File: src/rtl/x_mul_ctrl_pkg.sv
// Shared definitions for the multiplier issue controller, the multiplier
// stages and writeback.
package x_mul_ctrl_pkg;

  localparam int MUL_DEPTH   = 3;
  localparam int MUL_CREDITS = 4;
  localparam int MUL_TAG_W   = 5;

  typedef enum logic [1:0] {
    MUL    = 2'd0,
    MULH   = 2'd1,
    MULHSU = 2'd2,
    MULHU  = 2'd3
  } mult_cmd_t;

  typedef struct packed {
    logic [MUL_TAG_W-1:0] dest;
    mult_cmd_t            cmd;
  } mul_tag_t;

  typedef enum logic [1:0] {
    ST_IDLE  = 2'd0,
    ST_RUN   = 2'd1,
    ST_FLUSH = 2'd2
  } ctrl_state_t;

endpackage

File: src/rtl/x_mul_ctrl_res_queue.sv
// Result tag FIFO: holds {dest, cmd} of retired multiplies until writeback
// consumes them. Pointers wrap modulo CREDITS; a full flag resolves wp==rp.
module mul_res_queue
  import x_mul_ctrl_pkg::*;
#(
  parameter int CREDITS = MUL_CREDITS
) (
  input  logic     clk,
  input  logic     rst_n,
  input  logic     i_push,
  input  mul_tag_t i_din,
  input  logic     i_pop,
  input  logic     i_flush,
  output mul_tag_t o_dout,
  output logic     o_full,
  output logic     o_empty
);

  localparam int PW = (CREDITS > 1) ? $clog2(CREDITS) : 1;

  mul_tag_t        r_mem [CREDITS];
  logic [PW-1:0]   r_wp;
  logic [PW-1:0]   r_rp;
  logic            r_full;
  logic            w_empty;
  logic            w_pop;

  function automatic logic [PW-1:0] ptr_inc(input logic [PW-1:0] p);
    return (p == PW'(CREDITS - 1)) ? '0 : p + 1'b1;
  endfunction

  assign w_empty = (r_wp == r_rp) && !r_full;
  // A pop against an empty queue is dropped, even alongside a push.
  assign w_pop   = i_pop && !w_empty;

  always_ff @(posedge clk or negedge rst_n) begin
    if (!rst_n) begin
      r_wp   <= '0;
      r_rp   <= '0;
      r_full <= 1'b0;
    end else if (i_flush) begin
      r_wp   <= '0;
      r_rp   <= '0;
      r_full <= 1'b0;
    end else begin
      if (i_push) r_wp <= ptr_inc(r_wp);
      if (w_pop)  r_rp <= ptr_inc(r_rp);
      if (i_push && !w_pop)
        r_full <= (ptr_inc(r_wp) == r_rp);
      else if (w_pop && !i_push)
        r_full <= 1'b0;
    end
  end

  always_ff @(posedge clk) begin
    if (i_push && !i_flush) r_mem[r_wp] <= i_din;
  end

  assign o_dout  = w_empty ? '0 : r_mem[r_rp];
  assign o_full  = r_full;
  assign o_empty = w_empty;

endmodule

File: src/rtl/x_mul_ctrl.sv
// Issue/sequencing controller for the three-stage multiplier: credit and
// scoreboard gated issue, per-stage valid/tag tracking, result queue, flush.
module x_mul_ctrl
  import x_mul_ctrl_pkg::*;
#(
  parameter int DEPTH   = MUL_DEPTH,
  parameter int CREDITS = MUL_CREDITS,
  parameter int TAG_W   = MUL_TAG_W
) (
  input  logic                clk,
  input  logic                reset_n,
  input  logic                DEC2X0_EMPTY_SD,
  input  logic [1:0]          MULT_CMD_RD,
  input  logic [TAG_W-1:0]    DEST_RD,
  output logic                DEC2X0_POP_SX0,
  output logic                X0_ISSUE_SX0,
  output logic [DEPTH-1:0]    STAGE_VALID_SX,
  output logic [2**TAG_W-1:0] BUSY_REGS_SX,
  output logic                RES_VALID_SX,
  output logic [TAG_W-1:0]    RES_DEST_SX,
  output logic [1:0]          RES_CMD_SX,
  input  logic                WB_POP_SM,
  input  logic                EXCEPTION_SM,
  output logic                MUL_BUSY_SX
);

  localparam int OW = $clog2(CREDITS + 1);

  ctrl_state_t         r_state;
  logic [OW-1:0]       r_occ;
  logic [OW-1:0]       w_occ_nxt;
  logic [DEPTH-1:0]    r_vld_p;
  mul_tag_t            r_tag_p [DEPTH];
  logic [2**TAG_W-1:0] r_busy;
  logic [2**TAG_W-1:0] w_set;
  logic [2**TAG_W-1:0] w_clr;
  logic                w_issue;
  logic                w_pop;
  logic                w_q_full;
  logic                w_q_empty;
  mul_tag_t            w_head;

  // Issue uses only registered state, so a same-cycle pop of the head's
  // destination still blocks it for this cycle.
  assign w_issue = !DEC2X0_EMPTY_SD && (r_state != ST_FLUSH) && !EXCEPTION_SM &&
                   (r_occ < OW'(CREDITS)) &&
                   !((DEST_RD != '0) && r_busy[DEST_RD]);
  assign w_pop     = WB_POP_SM && !w_q_empty && !EXCEPTION_SM;
  assign w_occ_nxt = r_occ + OW'(w_issue) - OW'(w_pop);

  always_comb begin
    w_set = '0;
    w_clr = '0;
    if (w_issue && (DEST_RD != '0)) w_set[DEST_RD] = 1'b1;
    if (w_pop) w_clr[w_head.dest] = 1'b1;
  end

  always_ff @(posedge clk or negedge reset_n) begin
    if (!reset_n) begin
      r_state <= ST_IDLE;
    end else if (EXCEPTION_SM) begin
      r_state <= ST_FLUSH;
    end else begin
      case (r_state)
        ST_IDLE:  if (w_issue) r_state <= ST_RUN;
        ST_RUN:   if ((w_occ_nxt == '0) && !w_issue) r_state <= ST_IDLE;
        ST_FLUSH: r_state <= ST_IDLE;
        default:  r_state <= ST_IDLE;
      endcase
    end
  end

  // X0 -> X1 -> X2 valid shift; bubbles ride along as zero valids.
  always_ff @(posedge clk or negedge reset_n) begin
    if (!reset_n) begin
      r_vld_p <= '0;
      r_occ   <= '0;
      r_busy  <= '0;
    end else if (EXCEPTION_SM) begin
      r_vld_p <= '0;
      r_occ   <= '0;
      r_busy  <= '0;
    end else begin
      r_vld_p <= {r_vld_p[DEPTH-2:0], w_issue};
      r_occ   <= w_occ_nxt;
      r_busy  <= (r_busy & ~w_clr) | w_set;
    end
  end

  always_ff @(posedge clk) begin
    r_tag_p[0] <= '{dest: DEST_RD, cmd: mult_cmd_t'(MULT_CMD_RD)};
    for (int k = 1; k < DEPTH; k++) r_tag_p[k] <= r_tag_p[k-1];
  end

  // X2 retire into the result queue.
  mul_res_queue #(
    .CREDITS (CREDITS)
  ) u_res_queue (
    .clk     (clk),
    .rst_n   (reset_n),
    .i_push  (r_vld_p[DEPTH-1]),
    .i_din   (r_tag_p[DEPTH-1]),
    .i_pop   (w_pop),
    .i_flush (EXCEPTION_SM),
    .o_dout  (w_head),
    .o_full  (w_q_full),
    .o_empty (w_q_empty)
  );

  a_occ_bound: assert property (@(posedge clk) disable iff (!reset_n)
    r_occ <= OW'(CREDITS));
  a_no_overflow: assert property (@(posedge clk) disable iff (!reset_n)
    !(r_vld_p[DEPTH-1] && w_q_full));

  assign DEC2X0_POP_SX0 = w_issue;
  assign X0_ISSUE_SX0   = w_issue;
  assign STAGE_VALID_SX = r_vld_p;
  assign BUSY_REGS_SX   = r_busy;
  assign RES_VALID_SX   = !w_q_empty;
  assign RES_DEST_SX    = w_head.dest;
  assign RES_CMD_SX     = w_head.cmd;
  assign MUL_BUSY_SX    = (r_occ != '0);

endmodule

File: config.mk
export PLATFORM = ihp-sg13g2
export DESIGN_NAME = x_mul_ctrl
export DESIGN_NICKNAME = d
export VERILOG_FILES = /design/src/rtl/x_mul_ctrl_pkg.sv /design/src/rtl/x_mul_ctrl_res_queue.sv /design/src/rtl/x_mul_ctrl.sv
export SDC_FILE = /design/constraint.sdc
export NUM_CORES = 1
export LEC_CHECK = 0
export ABC_AREA = 1
export BUFFER_PORTS_ARGS = -buffer_cell sg13g2_buf_1
export CAP_MARGIN = 0
export CORE_MARGIN = 18
export CORE_UTILIZATION = 45
export DETAILED_ROUTE_END_ITERATION = 10
export GPL_TIMING_DRIVEN = 0
export HOLD_SLACK_MARGIN = 0.1
export PLACE_DENSITY = 0.64
export SYNTH_ARGS = -nofsm -noshare
export SYNTH_HDL_FRONTEND = slang
export SYNTH_SLANG_ARGS = --single-unit
File: constraint.sdc
create_clock -name clk -period 1.98 [get_ports clk]
set_input_delay 0.198 -clock clk [delete_from_list [all_inputs] [get_ports clk]]
set_output_delay 0.198 -clock clk [all_outputs]
set_load 0.02 [all_outputs]
File: ihp-sg13g2_excerpts/config.mk
# From ihp-sg13g2/config.mk (excerpt)
# The design's config.mk overrides what is set with ?=.
export DONT_USE_CELLS += \
sg13g2_lgcp_1 \
sg13g2_sighold \
sg13g2_slgcp_1 \
sg13g2_dfrbp_2
export MIN_ROUTING_LAYER    ?= Metal2
export MAX_ROUTING_LAYER    ?= Metal5
File: ihp-sg13g2_excerpts/tech.lef
# From ihp-sg13g2/lef/sg13g2_tech.lef (excerpt)
LAYER Metal1
  TYPE ROUTING ;
  DIRECTION HORIZONTAL ;
  PITCH 0.42 ;
  WIDTH 0.16 ;
END Metal1
LAYER Metal2
  TYPE ROUTING ;
  DIRECTION VERTICAL ;
  PITCH 0.48 ;
  WIDTH 0.20 ;
END Metal2
LAYER Metal3
  TYPE ROUTING ;
  DIRECTION HORIZONTAL ;
  PITCH 0.42 ;
  WIDTH 0.20 ;
END Metal3
LAYER Metal4
  TYPE ROUTING ;
  DIRECTION VERTICAL ;
  PITCH 0.48 ;
  WIDTH 0.20 ;
END Metal4
LAYER Metal5
  TYPE ROUTING ;
  DIRECTION HORIZONTAL ;
  PITCH 0.42 ;
  WIDTH 0.20 ;
END Metal5
# From ihp-sg13g2/lef/sg13g2_stdcell.lef (excerpt)
SITE CoreSite
  CLASS CORE ;
  SIZE 0.48 BY 3.78 ;
END CoreSite
File: ihp-sg13g2_excerpts/setRC.tcl
# From ihp-sg13g2/setRC.tcl (excerpt)
# kohm/um and pF/um, for estimates until the routed wires are extracted.
set_layer_rc -layer Metal2 -resistance 2.53519E-03 -capacitance 1.69121E-04
set_layer_rc -layer Metal3 -resistance 1.54329E-03 -capacitance 1.82832E-04
set_layer_rc -layer Metal4 -resistance 6.31424E-04 -capacitance 1.66454E-04
set_layer_rc -layer Metal5 -resistance 6.84051E-04 -capacitance 8.57431E-05
set_wire_rc -signal -resistance 2.07259E-03 -capacitance 1.73072E-04
set_wire_rc -clock -resistance 2.48603E-03 -capacitance 1.44812E-04
File: ihp-sg13g2_excerpts/cells.lib
/* Excerpt of the cell library that the flow read, with its values unchanged. It holds, for a
   selection of cell families, the type with the most total area after synthesis of the first run.
   It also covers part of the worst setup path after synthesis of the first run. Delay tables are
   given for some arcs of that path, cut to the rows and columns near its slews and loads. Further
   tables are examples, with their first few index points only. Other cells, attributes and tables
   are omitted. */
/* ihp-sg13g2/lib/sg13g2_stdcell_typ_1p20V_25C.lib */
library (sg13g2_stdcell_typ_1p20V_25C) {
  delay_model : table_lookup;
  capacitive_load_unit (1,pf);
  leakage_power_unit : "1pW";
  time_unit : "1ns";
  voltage_unit : "1V";
  nom_temperature : 25;
  nom_voltage : 1.2;
  operating_conditions (sg13g2_stdcell_typ_1p20V_25C) {
    process : 1;
    temperature : 25;
    voltage : 1.2;
  }
  power_lut_template (POWER_7x7ds1) {
    variable_1 : input_transition_time;
    variable_2 : total_output_net_capacitance;
  }
  lu_table_template (TIMING_DELAY_7x7ds1) {
    variable_1 : input_net_transition;
    variable_2 : total_output_net_capacitance;
  }
  power_lut_template (passive_POWER_7x1ds1) {
    variable_1 : input_transition_time;
  }
  cell (sg13g2_a21oi_2) {
    area : 14.5152;
    pin (Y) {
      direction : "output";
      function : "!((A1*A2)+B1)";
      timing () {
        related_pin : "A1";
        timing_sense : negative_unate;
        timing_type : combinational;
        cell_fall (TIMING_DELAY_7x7ds1) {
          index_1 ("0.0186, 0.0966, 0.174");
          index_2 ("0.001, 0.0468");
          values ( \
            "0.0360945, 0.133629", \
            "0.0637239, 0.17566", \
            "0.0806653, 0.212489" \
          );
        }
      }
    }
    pin (A1) {
      direction : "input";
      capacitance : 0.00581304;
      rise_capacitance : 0.00575811;
      fall_capacitance : 0.00586796;
    }
    pin (A2) {
      direction : "input";
      capacitance : 0.00608028;
      rise_capacitance : 0.00617136;
      fall_capacitance : 0.0059892;
    }
    pin (B1) {
      direction : "input";
      capacitance : 0.00564011;
      rise_capacitance : 0.00578165;
      fall_capacitance : 0.00549856;
    }
  }
  cell (sg13g2_buf_16) {
    area : 45.36;
    pin (X) {
      direction : "output";
      function : "A";
      timing () {
        related_pin : "A";
        timing_sense : positive_unate;
        timing_type : combinational;
        cell_rise (TIMING_DELAY_7x7ds1) {
          index_1 ("0.0186, 0.0966");
          index_2 ("0.001, 0.3744, 0.624");
          values ( \
            "0.0559696, 0.129942, 0.174003", \
            "0.09361, 0.168776, 0.212744" \
          );
        }
      }
    }
    pin (A) {
      direction : "input";
      capacitance : 0.0170499;
      rise_capacitance : 0.0173358;
      fall_capacitance : 0.016764;
    }
  }
  cell (sg13g2_dfrbpq_1) {
    area : 48.9888;
    cell_leakage_power : 510.516;
    pin (Q) {
      direction : "output";
      function : "IQ";
      timing () {
        related_pin : "CLK";
        timing_sense : non_unate;
        timing_type : rising_edge;
        cell_rise (TIMING_DELAY_7x7ds1) {
          index_1 ("0.0186, 0.0966");
          index_2 ("0.001, 0.0234, 0.039");
          values ( \
            "0.156312, 0.221556, 0.264872", \
            "0.193883, 0.259702, 0.303134" \
          );
        }
      }
    }
    pin (CLK) {
      direction : "input";
      capacitance : 0.00276968;
      rise_capacitance : 0.00296935;
      fall_capacitance : 0.00253673;
      internal_power () {
        rise_power (passive_POWER_7x1ds1) {
          index_1 ("0.0186, 0.0966, 0.174");
          values ( \
            "0.0110468, 0.0106605, 0.0106869" \
          );
        }
      }
    }
    pin (D) {
      direction : "input";
      capacitance : 0.00141962;
      rise_capacitance : 0.00140953;
      fall_capacitance : 0.00142972;
    }
    pin (RESET_B) {
      direction : "input";
      capacitance : 0.00508666;
      rise_capacitance : 0.00509659;
      fall_capacitance : 0.00507838;
    }
    ff (IQ,IQN) {
      clear : "RESET_B'";
      clocked_on : "CLK";
      next_state : "D";
    }
  }
  cell (sg13g2_nand2_1) {
    area : 7.2576;
    cell_leakage_power : 81.2456;
    pin (Y) {
      direction : "output";
      function : "!(A*B)";
    }
    pin (A) {
      direction : "input";
      capacitance : 0.00288593;
      rise_capacitance : 0.00292764;
      fall_capacitance : 0.00284422;
    }
    pin (B) {
      direction : "input";
      capacitance : 0.00297812;
      rise_capacitance : 0.00309603;
      fall_capacitance : 0.0028602;
    }
  }
  cell (sg13g2_nand2_2) {
    area : 10.8864;
    pin (Y) {
      direction : "output";
      function : "!(A*B)";
      timing () {
        related_pin : "A";
        timing_sense : negative_unate;
        timing_type : combinational;
        cell_rise (TIMING_DELAY_7x7ds1) {
          index_1 ("0.0186, 0.0966, 0.174");
          index_2 ("0.001, 0.0468, 0.078");
          values ( \
            "0.0204448, 0.0866931, 0.130066", \
            "0.0389719, 0.129352, 0.17423", \
            "0.0479238, 0.162963, 0.213153" \
          );
        }
        cell_fall (TIMING_DELAY_7x7ds1) {
          index_1 ("0.0186, 0.0966, 0.174");
          index_2 ("0.001, 0.0468");
          values ( \
            "0.027759, 0.128487", \
            "0.0486642, 0.169885", \
            "0.0604594, 0.205843" \
          );
        }
      }
    }
    pin (A) {
      direction : "input";
      capacitance : 0.00559162;
      rise_capacitance : 0.00568422;
      fall_capacitance : 0.00549903;
    }
    pin (B) {
      direction : "input";
      capacitance : 0.00571313;
      rise_capacitance : 0.00595231;
      fall_capacitance : 0.00547395;
    }
  }
  cell (sg13g2_nor2_1) {
    area : 7.2576;
    cell_leakage_power : 82.9235;
    pin (Y) {
      direction : "output";
      function : "!(A+B)";
      internal_power () {
        related_pin : "B";
        rise_power (POWER_7x7ds1) {
          index_1 ("0.0186, 0.0966, 0.174");
          index_2 ("0.001, 0.0234");
          values ( \
            "0.00214703, 0.00254861", \
            "0.00206685, 0.00230515", \
            "0.00221496, 0.00228389" \
          );
        }
      }
    }
    pin (A) {
      direction : "input";
      capacitance : 0.00304068;
      rise_capacitance : 0.00301218;
      fall_capacitance : 0.00306918;
    }
    pin (B) {
      direction : "input";
      capacitance : 0.00291906;
      rise_capacitance : 0.00299277;
      fall_capacitance : 0.00284534;
    }
  }
  cell (sg13g2_nor2_2) {
    area : 10.8864;
    pin (Y) {
      direction : "output";
      function : "!(A+B)";
      timing () {
        related_pin : "B";
        timing_sense : negative_unate;
        timing_type : combinational;
        cell_fall (TIMING_DELAY_7x7ds1) {
          index_1 ("0.0186, 0.0966, 0.174");
          index_2 ("0.001, 0.0234, 0.039");
          values ( \
            "0.0197571, 0.0476104, 0.0650549", \
            "0.0386333, 0.0870498, 0.10944", \
            "0.0485818, 0.112864, 0.141504" \
          );
        }
      }
    }
    pin (A) {
      direction : "input";
      capacitance : 0.00580332;
      rise_capacitance : 0.0057576;
      fall_capacitance : 0.00584904;
    }
    pin (B) {
      direction : "input";
      capacitance : 0.00560432;
      rise_capacitance : 0.00575112;
      fall_capacitance : 0.00545751;
    }
  }
  cell (sg13g2_xnor2_1) {
    area : 14.5152;
    pin (Y) {
      direction : "output";
      function : "!(A^B)";
      timing () {
        related_pin : "B";
        timing_sense : non_unate;
        timing_type : combinational;
        cell_rise (TIMING_DELAY_7x7ds1) {
          index_1 ("0.174, 0.3294");
          index_2 ("0.001, 0.0234");
          values ( \
            "0.0931871, 0.250497", \
            "0.117208, 0.310498" \
          );
        }
      }
    }
    pin (A) {
      direction : "input";
      capacitance : 0.00562179;
      rise_capacitance : 0.00565498;
      fall_capacitance : 0.0055886;
    }
    pin (B) {
      direction : "input";
      capacitance : 0.00508831;
      rise_capacitance : 0.00510961;
      fall_capacitance : 0.00506701;
    }
  }
}
# == Word-level counts from Yosys, hierarchy flattened ==
# Memory sizes are Yosys's and may differ from the RTL's.
# Cells that the tools add are included.
# totals
reg_bits,45
ramBits,49
input_bits,12
out_inout_bits,46
wordCells,88
n_memories,2
# op_classes
add_sub_neg,4
magnitude_cmp,5
n_eq_ne,8
n_mux,27
bitwise,3
reduce_logical,32
# memory_table
memory,depth,word_bits,read_ports,rd_clocked_by_memory_dff,wr,line,text
u_res_queue.r_mem,4,7,1,0,1,x_mul_ctrl_res_queue.sv:21,mul_tag_t r_mem [CREDITS];
r_tag_p,3,7,3,0,3,x_mul_ctrl.sv:33,mul_tag_t r_tag_p [DEPTH];
# ops
operator,count
$mux W32,3
$and A32 B32 Y32,1
$not A32 Y32,1
$or A32 B32 Y32,1
$mux W2,9
$logic_and A1 B1 Y1,16
$lt A5 B6 Y1 const B,2
$demux W1 S5,2
$ge A5 B1 Y1 const B,2
$logic_not A1 Y1,8
$mux W1,8
$mux W7,1
$mux W3,2
$ne A3 B3 Y1 const B,2
$reduce_bool A3 Y1,2
$bmux W1 S5,1
$reduce_bool A5 Y1,1
$add A2 B1 Y2 const B,2
$eq A2 B2 Y1,2
$eq A2 B2 Y1 const B,2
$pmux W2 S2,1
$reduce_bool A2 Y1,2
$add A3 B1 Y3,1
$logic_not A3 Y1,1
6 further kinds,6

# == Longest topological paths before layout ==
# Gate-level depths: netlist of the first run.
# depth
word_depth,12
ltp_mapped,18

# == Modules after synthesis ==
# From an unflattened synthesis of the first run, not the netlist that was laid out.
# hier_totals
cells_unflattened,537
area_unflattened_um2,8667.4
# by_module_without_submodules
module,instances,cells_each,area_each_um2,seq_area_each_um2
x_mul_ctrl,1,350,5650.0,2988.3
mul_res_queue,1,187,3017.3,1616.6

# == Worst setup path before layout of the first run ==
# OpenSTA, ideal clock, no wires.
# synth_timing
path_type,register to register
startpoint,register u_res_queue.r_rp[1]
endpoint,register r_state[0]
setup_ns,0.123
arrival_ns,1.267
t_required_ns,1.857
setup_slack_ns,0.590
path_stages_with_launch,12
n_path_buf,1
cell_sequence,dfrbpq_1 > buf_16 > xor2_1 > nor2_2 > nand2_2 > nand4_1 > xnor2_1 > nand4_1 > nand2_1 > nand2_2 > nand2_2 > a21oi_2
# synth_between
elab_chain_cells,10
# synth_rtl
item,line,text
from (decl),x_mul_ctrl_res_queue.sv:23,logic [PW-1:0] r_rp;
from (signal assigned),x_mul_ctrl_res_queue.sv:47,if (w_pop) r_rp <= ptr_inc(r_rp);
$eq A2 B2 Y1,x_mul_ctrl_res_queue.sv:32,assign w_empty = (r_wp == r_rp) && !r_full;
$logic_and A1 B1 Y1,x_mul_ctrl_res_queue.sv:32,
$logic_not A1 Y1,-,
named net RES_VALID_SX,x_mul_ctrl.sv:19,"output logic RES_VALID_SX,"
$logic_and A1 B1 Y1 (2 in a row),x_mul_ctrl.sv:48,assign w_pop = WB_POP_SM && !w_q_empty && !EXCEPTION_SM;
$sub A3 B1 Y3,x_mul_ctrl.sv:49,assign w_occ_nxt = r_occ + OW'(w_issue) - OW'(w_pop);
$logic_not A3 Y1,x_mul_ctrl.sv:66,ST_RUN: if ((w_occ_nxt == '0) && !w_issue) r_state <= ST_IDLE;
$logic_and A1 B1 Y1,x_mul_ctrl.sv:66,
$ne A3 B3 Y1 (no source line),-,
$reduce_and A2 Y1 (no source line),-,
to (signal assigned),x_mul_ctrl.sv:66,
to (signal assigned),x_mul_ctrl.sv:67,ST_FLUSH: r_state <= ST_IDLE;
to (signal assigned),x_mul_ctrl.sv:68,default: r_state <= ST_IDLE;
to (decl),x_mul_ctrl.sv:29,ctrl_state_t r_state;
# The timed path passes the listed nets, and every way through them passes these cells.
# A chain may end at the register's enable or synchronous reset.

# == Worst setup path in the final report of the first run ==
# layout_timing
startpoint,register u_res_queue.r_rp[0]
endpoint,output port RES_DEST_SX[0]
# layout_between
elab_chain_cells,3
# layout_rtl
item,line,text
"parallel branches: the longest is 2 deep, another holds $mem_v2 Z4 W7",-,
$mux W7 *,x_mul_ctrl_res_queue.sv:59,assign o_dout = w_empty ? '0 : r_mem[r_rp];
to (decl),x_mul_ctrl.sv:20,"output logic [TAG_W-1:0] RES_DEST_SX,"
# Every way passes the cells marked *.

# == The excerpt's cells in the synthesized netlist of the first run ==
# synth_cell_usage
cell,count,total_area_um2
dfrbpq_1,94,4604.9
nor2_1,84,609.6
nand2_1,73,529.8
nand2_2,13,141.5
buf_16,1,45.4
nor2_2,4,43.5
xnor2_1,3,43.5
a21oi_2,1,14.5
other types (23),296,2786.9
total,569,8819.8

# == Worst setup path after synthesis of the first run, arc by arc ==
# OpenSTA, ideal clock, no wires.
# synth_path_start
path_type,register to register
launch_clk_at_ns,0.0000
# synth_arcs
cell,arc,edges,input_slew_ns,fanout,load_pF,cell_delay_ns,t_out_ns
dfrbpq_1,CLK -> Q,rise -> rise,0.0000,1,0.0173,0.1948,0.1948
buf_16,A -> X,rise -> rise,0.0798,8,0.0300,0.0914,0.2862
xor2_1,A -> X,rise -> rise,0.0243,2,0.0109,0.1334,0.4196
nor2_2,B -> Y,rise -> fall,0.1172,1,0.0055,0.0519,0.4714
nand2_2,A -> Y,fall -> rise,0.0341,3,0.0458,0.0936,0.5650
nand4_1,A -> Y,rise -> fall,0.1106,3,0.0134,0.1911,0.7561
xnor2_1,B -> Y,fall -> rise,0.1873,2,0.0066,0.1352,0.8913
nand4_1,D -> Y,rise -> fall,0.1098,3,0.0079,0.1681,1.0594
nand2_1,A -> Y,fall -> rise,0.1433,1,0.0057,0.0709,1.1303
nand2_2,A -> Y,rise -> fall,0.0565,1,0.0055,0.0488,1.1791
nand2_2,A -> Y,fall -> rise,0.0360,2,0.0115,0.0410,1.2201
a21oi_2,A1 -> Y,rise -> fall,0.0471,1,0.0014,0.0471,1.2673
# synth_capture
arrival_ns,1.2673
t_required_ns,1.8573
setup_slack_ns,0.5900

==> results of run 1 <==
repair_timing:
item / 4_1_cts / 5_1_grt
pin swaps: 0 / 1
endpoints found under the hold margin: 6 / 1
gates resized for setup: 2 / 11
setup endpoints to repair: 1 / 19
hold buffers: 6 / 1
setup buffers: 0 / 3
worst paths after layout:
check	slack [ns]	cells after the start	to
min	0.19	0	r_tag_p[0][10]
min in group asynchronous	0.23	2	r_state[1]
min reg2reg	0.19	0	r_tag_p[0][10]
max in group asynchronous	1.16	4	BUSY_REGS_SX[5]
max reg2reg	0.24	13	BUSY_REGS_SX[4]
max	0.18	9	RES_DEST_SX[0]
sequential cells by signal, summed over array words and instances, names as in the netlist:
| register | flops |
|---|---|
| BUSY_REGS_SX | 32 |
| STAGE_VALID_SX | 3 |
| r_occ | 3 |
| r_state | 2 |
| r_tag_p | 21 |
| u_res_queue.o_full | 1 |
| u_res_queue.r_mem | 28 |
| u_res_queue.r_rp | 2 |
| u_res_queue.r_wp | 2 |
logic make-up (layout without fill, tap and decap cells):
logic type | Yosys count | after routing | synth area share (%)
AOI/OAI and AO/OA | 120 | 120 | 13.60
xor gates and xnor gates | 5 | 5 | 0.8229
buffers and inverters | 101 | 214 | 9.833
DFF | 94 | 94 | 52.21
muxes | 2 | 2 | 0.4114
other | 1 | 49 | 0.08229
and+or+nand+nor | 246 | 246 | 23.04
stage by stage:
step / hold slack [ns] / cell area [um2] / util, % / setup WS (ns)
finish: 0.1918 / 10740 / 56.52 / 0.1848
floorplan: 0.1836 / 9168 / - / 0.5900
global route: 0.1963 / 10740 / 56.52 / 0.01736
CTS: 0.1057 / 10640 / 55.98 / 0.01044
detailed placement: 0.1842 / 9778 / 51.44 / -0.1062
global placement: 0.1844 / 9575 / 50.37 / 0.2989
report_power, final:
part           total, mW  switching, mW  internal, mW
clock network       1.78          0.567          1.21
registers           2.64         0.0152          2.63
logic              0.248          0.159        0.0888
total               4.67          0.741          3.93
cell usage after synthesis:
library cell,number,area share [%]
buf_16,1,0.51
mux2_1,2,0.41
a21oi_1,46,4.7
nand4_1,11,1.4
a21o_1,29,4.2
xor2_1,2,0.33
buf_1,18,1.5
o21ai_1,44,4.5
nand3b_1,2,0.29
xnor2_1,3,0.49
nor4_1,1,0.12
nor3_1,10,1.0
buf_8,9,2.4
inv_1,60,3.7
nand3_1,31,3.2
buf_4,3,0.49
and2_1,1,0.10
nand2_2,13,1.6
nand2_1,73,6.0
and3_1,1,0.14
nor2_2,4,0.49
dfrbpq_1,94,52
inv_2,4,0.33
nor3_2,2,0.37
a21oi_2,1,0.16
tiehi,1,0.082
nor2b_1,11,1.1
inv_4,4,0.49
nor2_1,84,6.9
nor2b_2,2,0.29
inv_8,2,0.41
cell type report:
class                      count  area (um2)  area share [%]
inverter                      70       435.5           4.053
sequential                    94        4605           42.86
clock inverter                 2       10.89          0.1013
buffer                        31       431.8           4.020
multi-input combinational    373        3348           31.16
timing repair buffer          94       807.4           7.516
clock buffer                  17       749.3           6.975
tie                           49       355.6           3.310
worst max-delay path, cell delays in order (launching register included):
cell and delay (ns):
dfrbpq_1 0.17, buf_4 0.10, buf_8 0.08, buf_1 0.16, buf_4 0.15, buf_2 0.14, a21oi_1 0.09, a21o_1 0.18
nor2_1 0.09, buf_1 0.15
routing by layer:
layer / track usage (%) / share of wire [%] / vias up
Metal1: - / - / 2188
Metal2: 19.85 / 51 / 1876
Metal3: 13.45 / 47 / 80
Metal4: 0.05845 / 2.7 / 0
Metal5: 0 / 0 / -
==> summary.txt, run 1 <==
CTS max path bufs: 2
Worst slew pin tran: 0.2941 ns
Min-delay src: r_tag_p[0][3]
Tmin final: 1.795 ns
Die width: 176 um
Cells after Synth: 569
Number of global-route vias before repair: 4316
First-pass GRT wire length: 28530 um
Grt ovf: 0
Hold Vio Cnt, Final: 0
Ports: 58
Seq/Total Area, Yosys: 52.21%
Core area: 19010 um2
Antenna cells: 0
R2r startpoint: u_res_queue.r_rp[1]
Inst Count DP: 701
Synth warnings: 2
Clock transition at the registers of the reported paths: 0.03 ns
GRT Total Usage: 8.161%
Failing checks: fanout limit
# nets final: 742
Mapped Area: 8820 um2
Tap Count: 0
TritonRoute pass-1 iters: 4
Startpoint Class: flop
Area grow syn2layout: 21.81%
Initial Util: 46.40%
DP HPWL: 13970 um
Synthesized flop and latch total: 94
DR DRC count: 0
Clock root buffer: buf_8
Fmax: 557.1 MHz
DR WL Metal4: 478 um
Drt total wl: 17950 um
Die area: 30980 um2
CTS tree: built
Most common cell after layout, fill and taps aside: buf_1
Initial antenna violation count: 0
Max Cap Viol: 0
Cts bufs inserted: 17
RSZ-0062 raised after global routing: false
Crit Path Category: flop to primary output
# fillers: 1062
Clk Latency, worst-skew pair: 0.30 ns
Metal2 Routed Length: 9094 um
Tcrit/Tclk final: 90.66%
Status: finished with violations
Fraction of layout instances using a drive strength above 1: 10.00%
CP endpoint kind: primary output
Drt initial violations: 174
Commonest non-fill, non-tap cells in the layout: buf_1 (96), dfrbpq_1 (94), nor2_1 (83)
Sum Neg Setup Slack: 0 ns
Worst Skew: 0.01208 ns
Final Setup Violations: 0
Crit path required time: 1.78 ns
Crit path DAT: 1.60 ns
Worst relative slew slack: 88.27%
Largest fanout on the critical path: 8
Site Rows: 36
HP Class: flop to flop
Per-cell routed wire length: 24.59 um
CTS sink cnt: 94
Tot Pwr: 4.671 mW
Routed Antenna Nets: 0
DR WL Metal3: 8378 um
Setup crit start: u_res_queue.r_rp[0]
Max VDD drop: 20540 uV
Non-Filler Instances: 730
P_leak: 576.6 nW
Max-slew violation count: 0
Die Y: 176 um
Total number of vias: 4144
Post-synth cell types: 31
Post-synthesis average cell area: 15.50 um2
RePlAce Congestion: 0.5006
Port Buffers: 56
Pin count of the biggest net entering global routing: 17
Pwr dens: 434.8 nW/um2
Max-fanout violation count: 1
Vias per std cell: 5.677
H-Tree Depth: 4
No activity file was read; power rests on OpenSTA's default activity.
==> inputs of run 2 (changes only) <==
--- a/config.mk
+++ b/config.mk
@@ -13,7 +13,8 @@
 export DETAILED_ROUTE_END_ITERATION = 10
 export GPL_TIMING_DRIVEN = 0
 export HOLD_SLACK_MARGIN = 0.1
-export PLACE_DENSITY = 0.64
+export PLACE_DENSITY = 0.67
+export SETUP_SLACK_MARGIN = 0.4
 export SYNTH_ARGS = -nofsm -noshare
 export SYNTH_HDL_FRONTEND = slang
 export SYNTH_SLANG_ARGS = --single-unit
==> run 2 against run 1 <==
Compared with the run above: setup slack improved by 0.17 ns; sequential power about the same; clock skew decreased by 0.0063 ns; the run still ends with fanout limit unresolved; design area increased by 9.2%; final cell count rose by 6.4%; combinational power is 25% higher; via count is 6.4% higher; hold slack got worse by 0.011 ns; flip-flop and latch count did not move; utilization grew 5.2 points; routed wire length up 7.9%; global-route usage grew 0.24 points.
==> summary.txt, run 2 (synthesized netlist as in run 1, its figures left out) <==
Per-cell routed wire length: 24.92 um
Initial antenna violation count: 0
Grt ovf: 0
Antenna cells: 0
H-Tree Depth: 4
TritonRoute pass-1 iters: 4
Pwr dens: 403.4 nW/um2
Initial Util: 46.40%
Fmax: 614.6 MHz
Tap Count: 0
Final Instance Area: 11730 um2
Drt total wl: 19360 um
GRT Total Usage: 8.401%
Most common cell after layout, fill and taps aside: buf_1
Inst Count DP: 701
Max FFs per register: 32
Tcrit/Tclk final: 82.18%
Clk Latency, worst-skew pair: 0.30 ns
DP HPWL: 13870 um
Max-fanout violation count: 1
Total number of vias: 4411
Area grow syn2layout: 33.00%
Die area: 30980 um2
Vias per std cell: 5.677
Clock root buffer: buf_8
Final worst slack: 0.3528 ns
Hold Vio Cnt, Final: 0
RSZ-0062 raised after global routing: true
Crit path DAT: 1.80 ns
Max VDD drop: 9148 uV
Startpoint Class: input pin
Sum Neg Setup Slack: 0 ns
Drt initial violations: 289
Cts bufs inserted: 17
Number of global-route vias before repair: 4451
Site Rows: 36
First-pass GRT wire length: 29410 um
Min-delay src: DEST_RD[0]
Worst r2r path cells: 21
Final Setup Violations: 0
Non-Filler Instances: 777
Worst slew pin tran: 0.2836 ns
Max Cap Viol: 0
DR DRC count: 0
Port Buffers: 56
Die Y: 176 um
# nets final: 789
CP endpoint kind: flop
Hold Path End: BUSY_REGS_SX[2]
Reg2reg setup slack: 0.36 ns
Crit path required time: 2.16 ns
Final Util: 61.71%
Dpl ws: -0.09195 ns
CTS sink cnt: 94
Commonest non-fill, non-tap cells in the layout: buf_1 (123), dfrbpq_1 (78), nor2_1 (59)
HP Class: input pin to flop
Crit Path Category: input pin to flop
Max-slew violation count: 0
R2r startpoint: BUSY_REGS_SX[18]
CTS max path bufs: 2
Worst relative slew slack: 88.69%
Die width: 176 um
Fraction of layout instances using a drive strength above 1: 23.17%
Routed Antenna Nets: 0
Hold Crit Depth: 5
Worst Skew: 0.005777 ns
Pin count of the biggest net entering global routing: 17
Largest fanout on the critical path: 5
Status: finished with violations
CTS tree: built
R2R Path End: r_state[0]
RePlAce Congestion: 0.4899
Failing checks: fanout limit
P_leak: 538.2 nW
Ports: 58
Tmin final: 1.627 ns
Core area: 19010 um2
Clock transition at the registers of the reported paths: 0.03 ns
Dpl cell area: 9778 um2
-- run 2: changes by cell type in the layout (fill, tap and decap cells not counted), moves of 18 or more --
cell / change
nor2_2: +24
inv_1: -18
buf_1: +27
nor2_1: -24
inv_2: +18
-- run 2: report_power, final --
part           total, mW  internal [mW]  switching, mW
combinational      0.311          0.129          0.181
sequential          2.65           2.63         0.0148
clock               1.78           1.21          0.564
-- run 2: stage by stage --
| stage | hold slack, ns | total power, mW |
|---|---|---|
| after CTS | 0.1761 | 4.740 |
| after detailed placement | 0.1842 | 2.898 |
| after floorplan | 0.1836 | 2.817 |
| after global placement | 0.1844 | 2.884 |
| final | 0.1808 | 4.732 |
| after global routing | 0.1761 | 4.880 |
-- run 2: area by class of cell --
class	instances	area, um2
Fill cell	999	7278
Sequential cell	94	4634
Multi-Input combinational cell	373	3571
Timing Repair Buffer	141	1439
Clock buffer	17	749.3
Buffer	31	495.3
Inverter	70	475.4
Tie cell	49	355.6
Clock inverter	2	10.89
-- run 2: worst max path at each step --
stage / start / slack (ns) / cells past startpoint / to
2_1_floorplan: u_res_queue.r_rp[1] / 0.59 / 11 / r_state[0]
3_3_place_gp: DEST_RD[1] / 0.27 / 18 / X0_ISSUE_SX0
3_5_place_dp: DEST_RD[1] / -0.09 / 20 / BUSY_REGS_SX[8]
4_1_cts: DEST_RD[1] / 0.37 / 17 / X0_ISSUE_SX0
5_1_grt: BUSY_REGS_SX[18] / 0.23 / 21 / r_state[0]
6_report: DEST_RD[1] / 0.35 / 26 / r_state[0]
-- run 2: metal layers --
layer | global-route usage [%] | up-vias | wire length (um)
Metal2 | 20.52 | 1974 | 9776
Metal3 | 13.78 | 160 | 8609
Metal4 | 0.05845 | 0 | 977
Metal5 | 0 | - | 0
Metal1 | - | 2277 | -
-- run 2: critical path, stage by stage --
cell and delay, ns:
buf_8 0.06, buf_16 0.07, inv_4 0.03, nand2_2 0.06, buf_8 0.09, buf_16 0.07, nor2_2 0.03, nor2_2 0.06
nand2_2 0.06, nand2_2 0.04, nand2_2 0.06, nor2_2 0.06, nand2_2 0.05, nand2_2 0.05, buf_1 0.08, buf_1 0.06
buf_1 0.07, buf_1 0.07, buf_1 0.06, buf_1 0.06, buf_1 0.06, nand4_1 0.13, nand2_1 0.09, nand2_2 0.06
nand2_2 0.05, a21oi_2 0.05
-- run 2: repair_timing --
item	4_1_cts	5_1_grt
hold buffers	7	0
resized for setup	66	73
hold endpoints to repair	7	0
setup endpoints to repair	43	43
setup buffers	34	16
pin swaps	24	26
==> inputs of run 3 (changes only) <==
--- a/config.mk
+++ b/config.mk
@@ -13,7 +13,7 @@
 export DETAILED_ROUTE_END_ITERATION = 10
 export GPL_TIMING_DRIVEN = 0
 export HOLD_SLACK_MARGIN = 0.1
-export PLACE_DENSITY = 0.67
+export PLACE_DENSITY = 0.7
 export SETUP_SLACK_MARGIN = 0.4
 export SYNTH_ARGS = -nofsm -noshare
 export SYNTH_HDL_FRONTEND = slang
==> constraint.sdc (replaced) <==
create_clock -name clk -period 1.4 [get_ports clk]
set_input_delay 0.14 -clock clk [delete_from_list [all_inputs] [get_ports clk]]
set_output_delay 0.14 -clock clk [all_outputs]
set_load 0.02 [all_outputs]
==> run 3 against run 2 <==
Compared with the run above: the run ends with fanout limit, setup timing unresolved; power rose by 45%; die area stayed put; clock power grew 42%; critical endpoint unchanged; largest power group unchanged.
==> summary.txt, run 3 (synthesized netlist as in run 1, its figures left out) <==
Status: finished with violations
Failing checks: fanout limit, setup timing
Switch Pwr: 1.132 mW
Min-delay src: DEST_RD[0]
Worst slew pin tran: 0.3027 ns
TritonRoute pass-1 iters: 4
Startpoint Class: flop
P_leak: 505.8 nW
Tot Pwr: 6.861 mW
Max-slew violation count: 0
HP Class: input pin to flop
Clock share of power: 36.7%
DR DRC count: 0
Vias per std cell: 5.954
Ports: 58
Crit path required time: 1.57 ns
Area grow syn2layout: 47.27%
Reg2reg setup slack: -0.35 ns
Total number of vias: 4835
Initial Util: 46.40%
Worst relative slew slack: 87.93%
Multi-input logic area: 3674 um2
Pwr dens: 528.2 nW/um2
Die area: 30980 um2
Routed Antenna Nets: 0
Die Y: 176 um
First-pass GRT wire length: 31100 um
Max Cap Viol: 0
Metal2 Routed Length: 11460 um
Per-cell routed wire length: 27.41 um
Tcrit/Tclk final: 125.0%
Worst r2r path cells: 11
Drt total wl: 22260 um
R2R Path End: r_state[0]
Clock transition at the registers of the reported paths: 0.03 ns
H-Tree Depth: 4
Core area: 19010 um2
Pin count of the biggest net entering global routing: 17
Max VDD drop: 8689 uV
Hold Path End: BUSY_REGS_SX[2]
Max FFs per register: 32
Die width: 176 um
Drt initial violations: 369
Combinational fraction of design power: 8.8%
Dpl ws: -0.6531 ns
RSZ-0062 raised after global routing: true
Tap Count: 0
R2r startpoint: u_res_queue.r_rp[1]
Antenna cells: 0
Crit path DAT: 1.92 ns
Switching share of power: 16.49%
Hold Crit Depth: 5
DR WL Metal4: 1737 um
CTS max path bufs: 2
GRT Total Usage: 8.882%
Largest fanout on the critical path: 3
Hold Vio Cnt, Final: 0
Cts bufs inserted: 17
DP HPWL: 14000 um
Most common cell after layout, fill and taps aside: buf_1
Grt ovf: 0
Commonest non-fill, non-tap cells in the layout: buf_1 (128), dfrbpq_1 (78), nor2_1 (60)
Clock root buffer: buf_8
Final Util: 68.34%
Number of global-route vias before repair: 4589
RePlAce Congestion: 0.5061
Initial antenna violation count: 0
Final worst slack: -0.3495 ns
Final Setup Violations: 45
Worst Skew: 0.005210 ns
Site Rows: 36
# fillers: 851
CP endpoint kind: flop
# nets final: 824
Port Buffers: 56
Clk Latency, worst-skew pair: 0.29 ns
Flop pwr share: 54.6%
Max-fanout violation count: 1
DR WL Metal3: 9042 um
Fraction of layout instances using a drive strength above 1: 28.45%
Internal: 5.729 mW
Crit Path Category: flop to flop
CTS tree: built
CTS sink cnt: 94
Fmax: 571.6 MHz
Tmin final: 1.750 ns
Reg area: 4634 um2
[run 3: cell count changes in the layout (fill, tap and decap cells not counted), sizes merged]
cell  previous run  this run
buf            182       217
[run 3: what timing repair did]
action,4_1_cts,5_1_grt
endpoints found under the hold margin,7,0
hold buffers,7,0
pin swaps,31,61
setup buffers,58,26
endpoints found under the setup margin,73,79
gates resized for setup,113,108
[run 3: worst max path at each step]
stage                        start                to  cells past startpoint
2_1_floorplan  u_res_queue.r_rp[1]        r_state[0]                     11
3_3_place_gp            DEST_RD[0]  BUSY_REGS_SX[12]                     18
3_5_place_dp            DEST_RD[0]  BUSY_REGS_SX[28]                     20
4_1_cts            BUSY_REGS_SX[4]      X0_ISSUE_SX0                     15
5_1_grt        u_res_queue.r_rp[1]        r_state[0]                     11
6_report       u_res_queue.r_rp[1]        r_state[0]                     11
[run 3: metrics by stage]
| stage | std cells | hold WS [ns] | instance area, um2 | setup TNS [ns] |
|---|---|---|---|---|
| finish | 812 | 0.1275 | 12990 | -8.121 |
| global route | 812 | 0.1300 | 12990 | -12.99 |
| CTS | 786 | 0.1243 | 12020 | -2.331 |
| detailed placement | 702 | 0.1842 | 9947 | -21.71 |
| global placement | 673 | 0.1841 | 9736 | -11.94 |
| floorplan | 617 | 0.1722 | 9330 | 0 |
[run 3: power groups by stage]
stage          combinational (mW)  sequential [mW]  clock (mW)
5_1_grt                     0.640             3.75        2.65
6_report                    0.601             3.74        2.52
3_3_place_gp                0.331             3.77           0
3_5_place_dp                0.353             3.77           0
4_1_cts                     0.478             3.74        2.54
2_1_floorplan               0.236             3.77           0
[run 3: layer usage]
| metal | global-route usage [%] | vias to the layer above | share of wire, % |
|---|---|---|---|
| Metal3 | 13.91 | 254 | 41 |
| Metal5 | 0 | - | 0.076 |
| Metal1 | - | 2353 | - |
| Metal2 | 22.26 | 2223 | 51 |
| Metal4 | 0.3507 | 5 | 7.8 |
[run 3: worst max-delay path, stage by stage, from the launching register on]
cell,delay [ns]
dfrbpq_2,0.20
buf_16,0.08
xor2_1,0.17
nor2_2,0.09
nand2_2,0.09
nand4_1,0.30
xnor2_1,0.19
nand4_1,0.21
nand2_1,0.11
nand2_2,0.07
nand2_2,0.06
a21oi_2,0.06
[run 3: area by class of cell]
cell class,instances,share of cell area [%]
Buffer,31,4.931
Clock buffer,17,5.769
Clock inverter,2,0.08381
Inverter,70,3.758
Multi-Input combinational cell,373,28.29
Sequential cell,94,35.68
Tie cell,49,2.738
Timing Repair Buffer,176,18.76
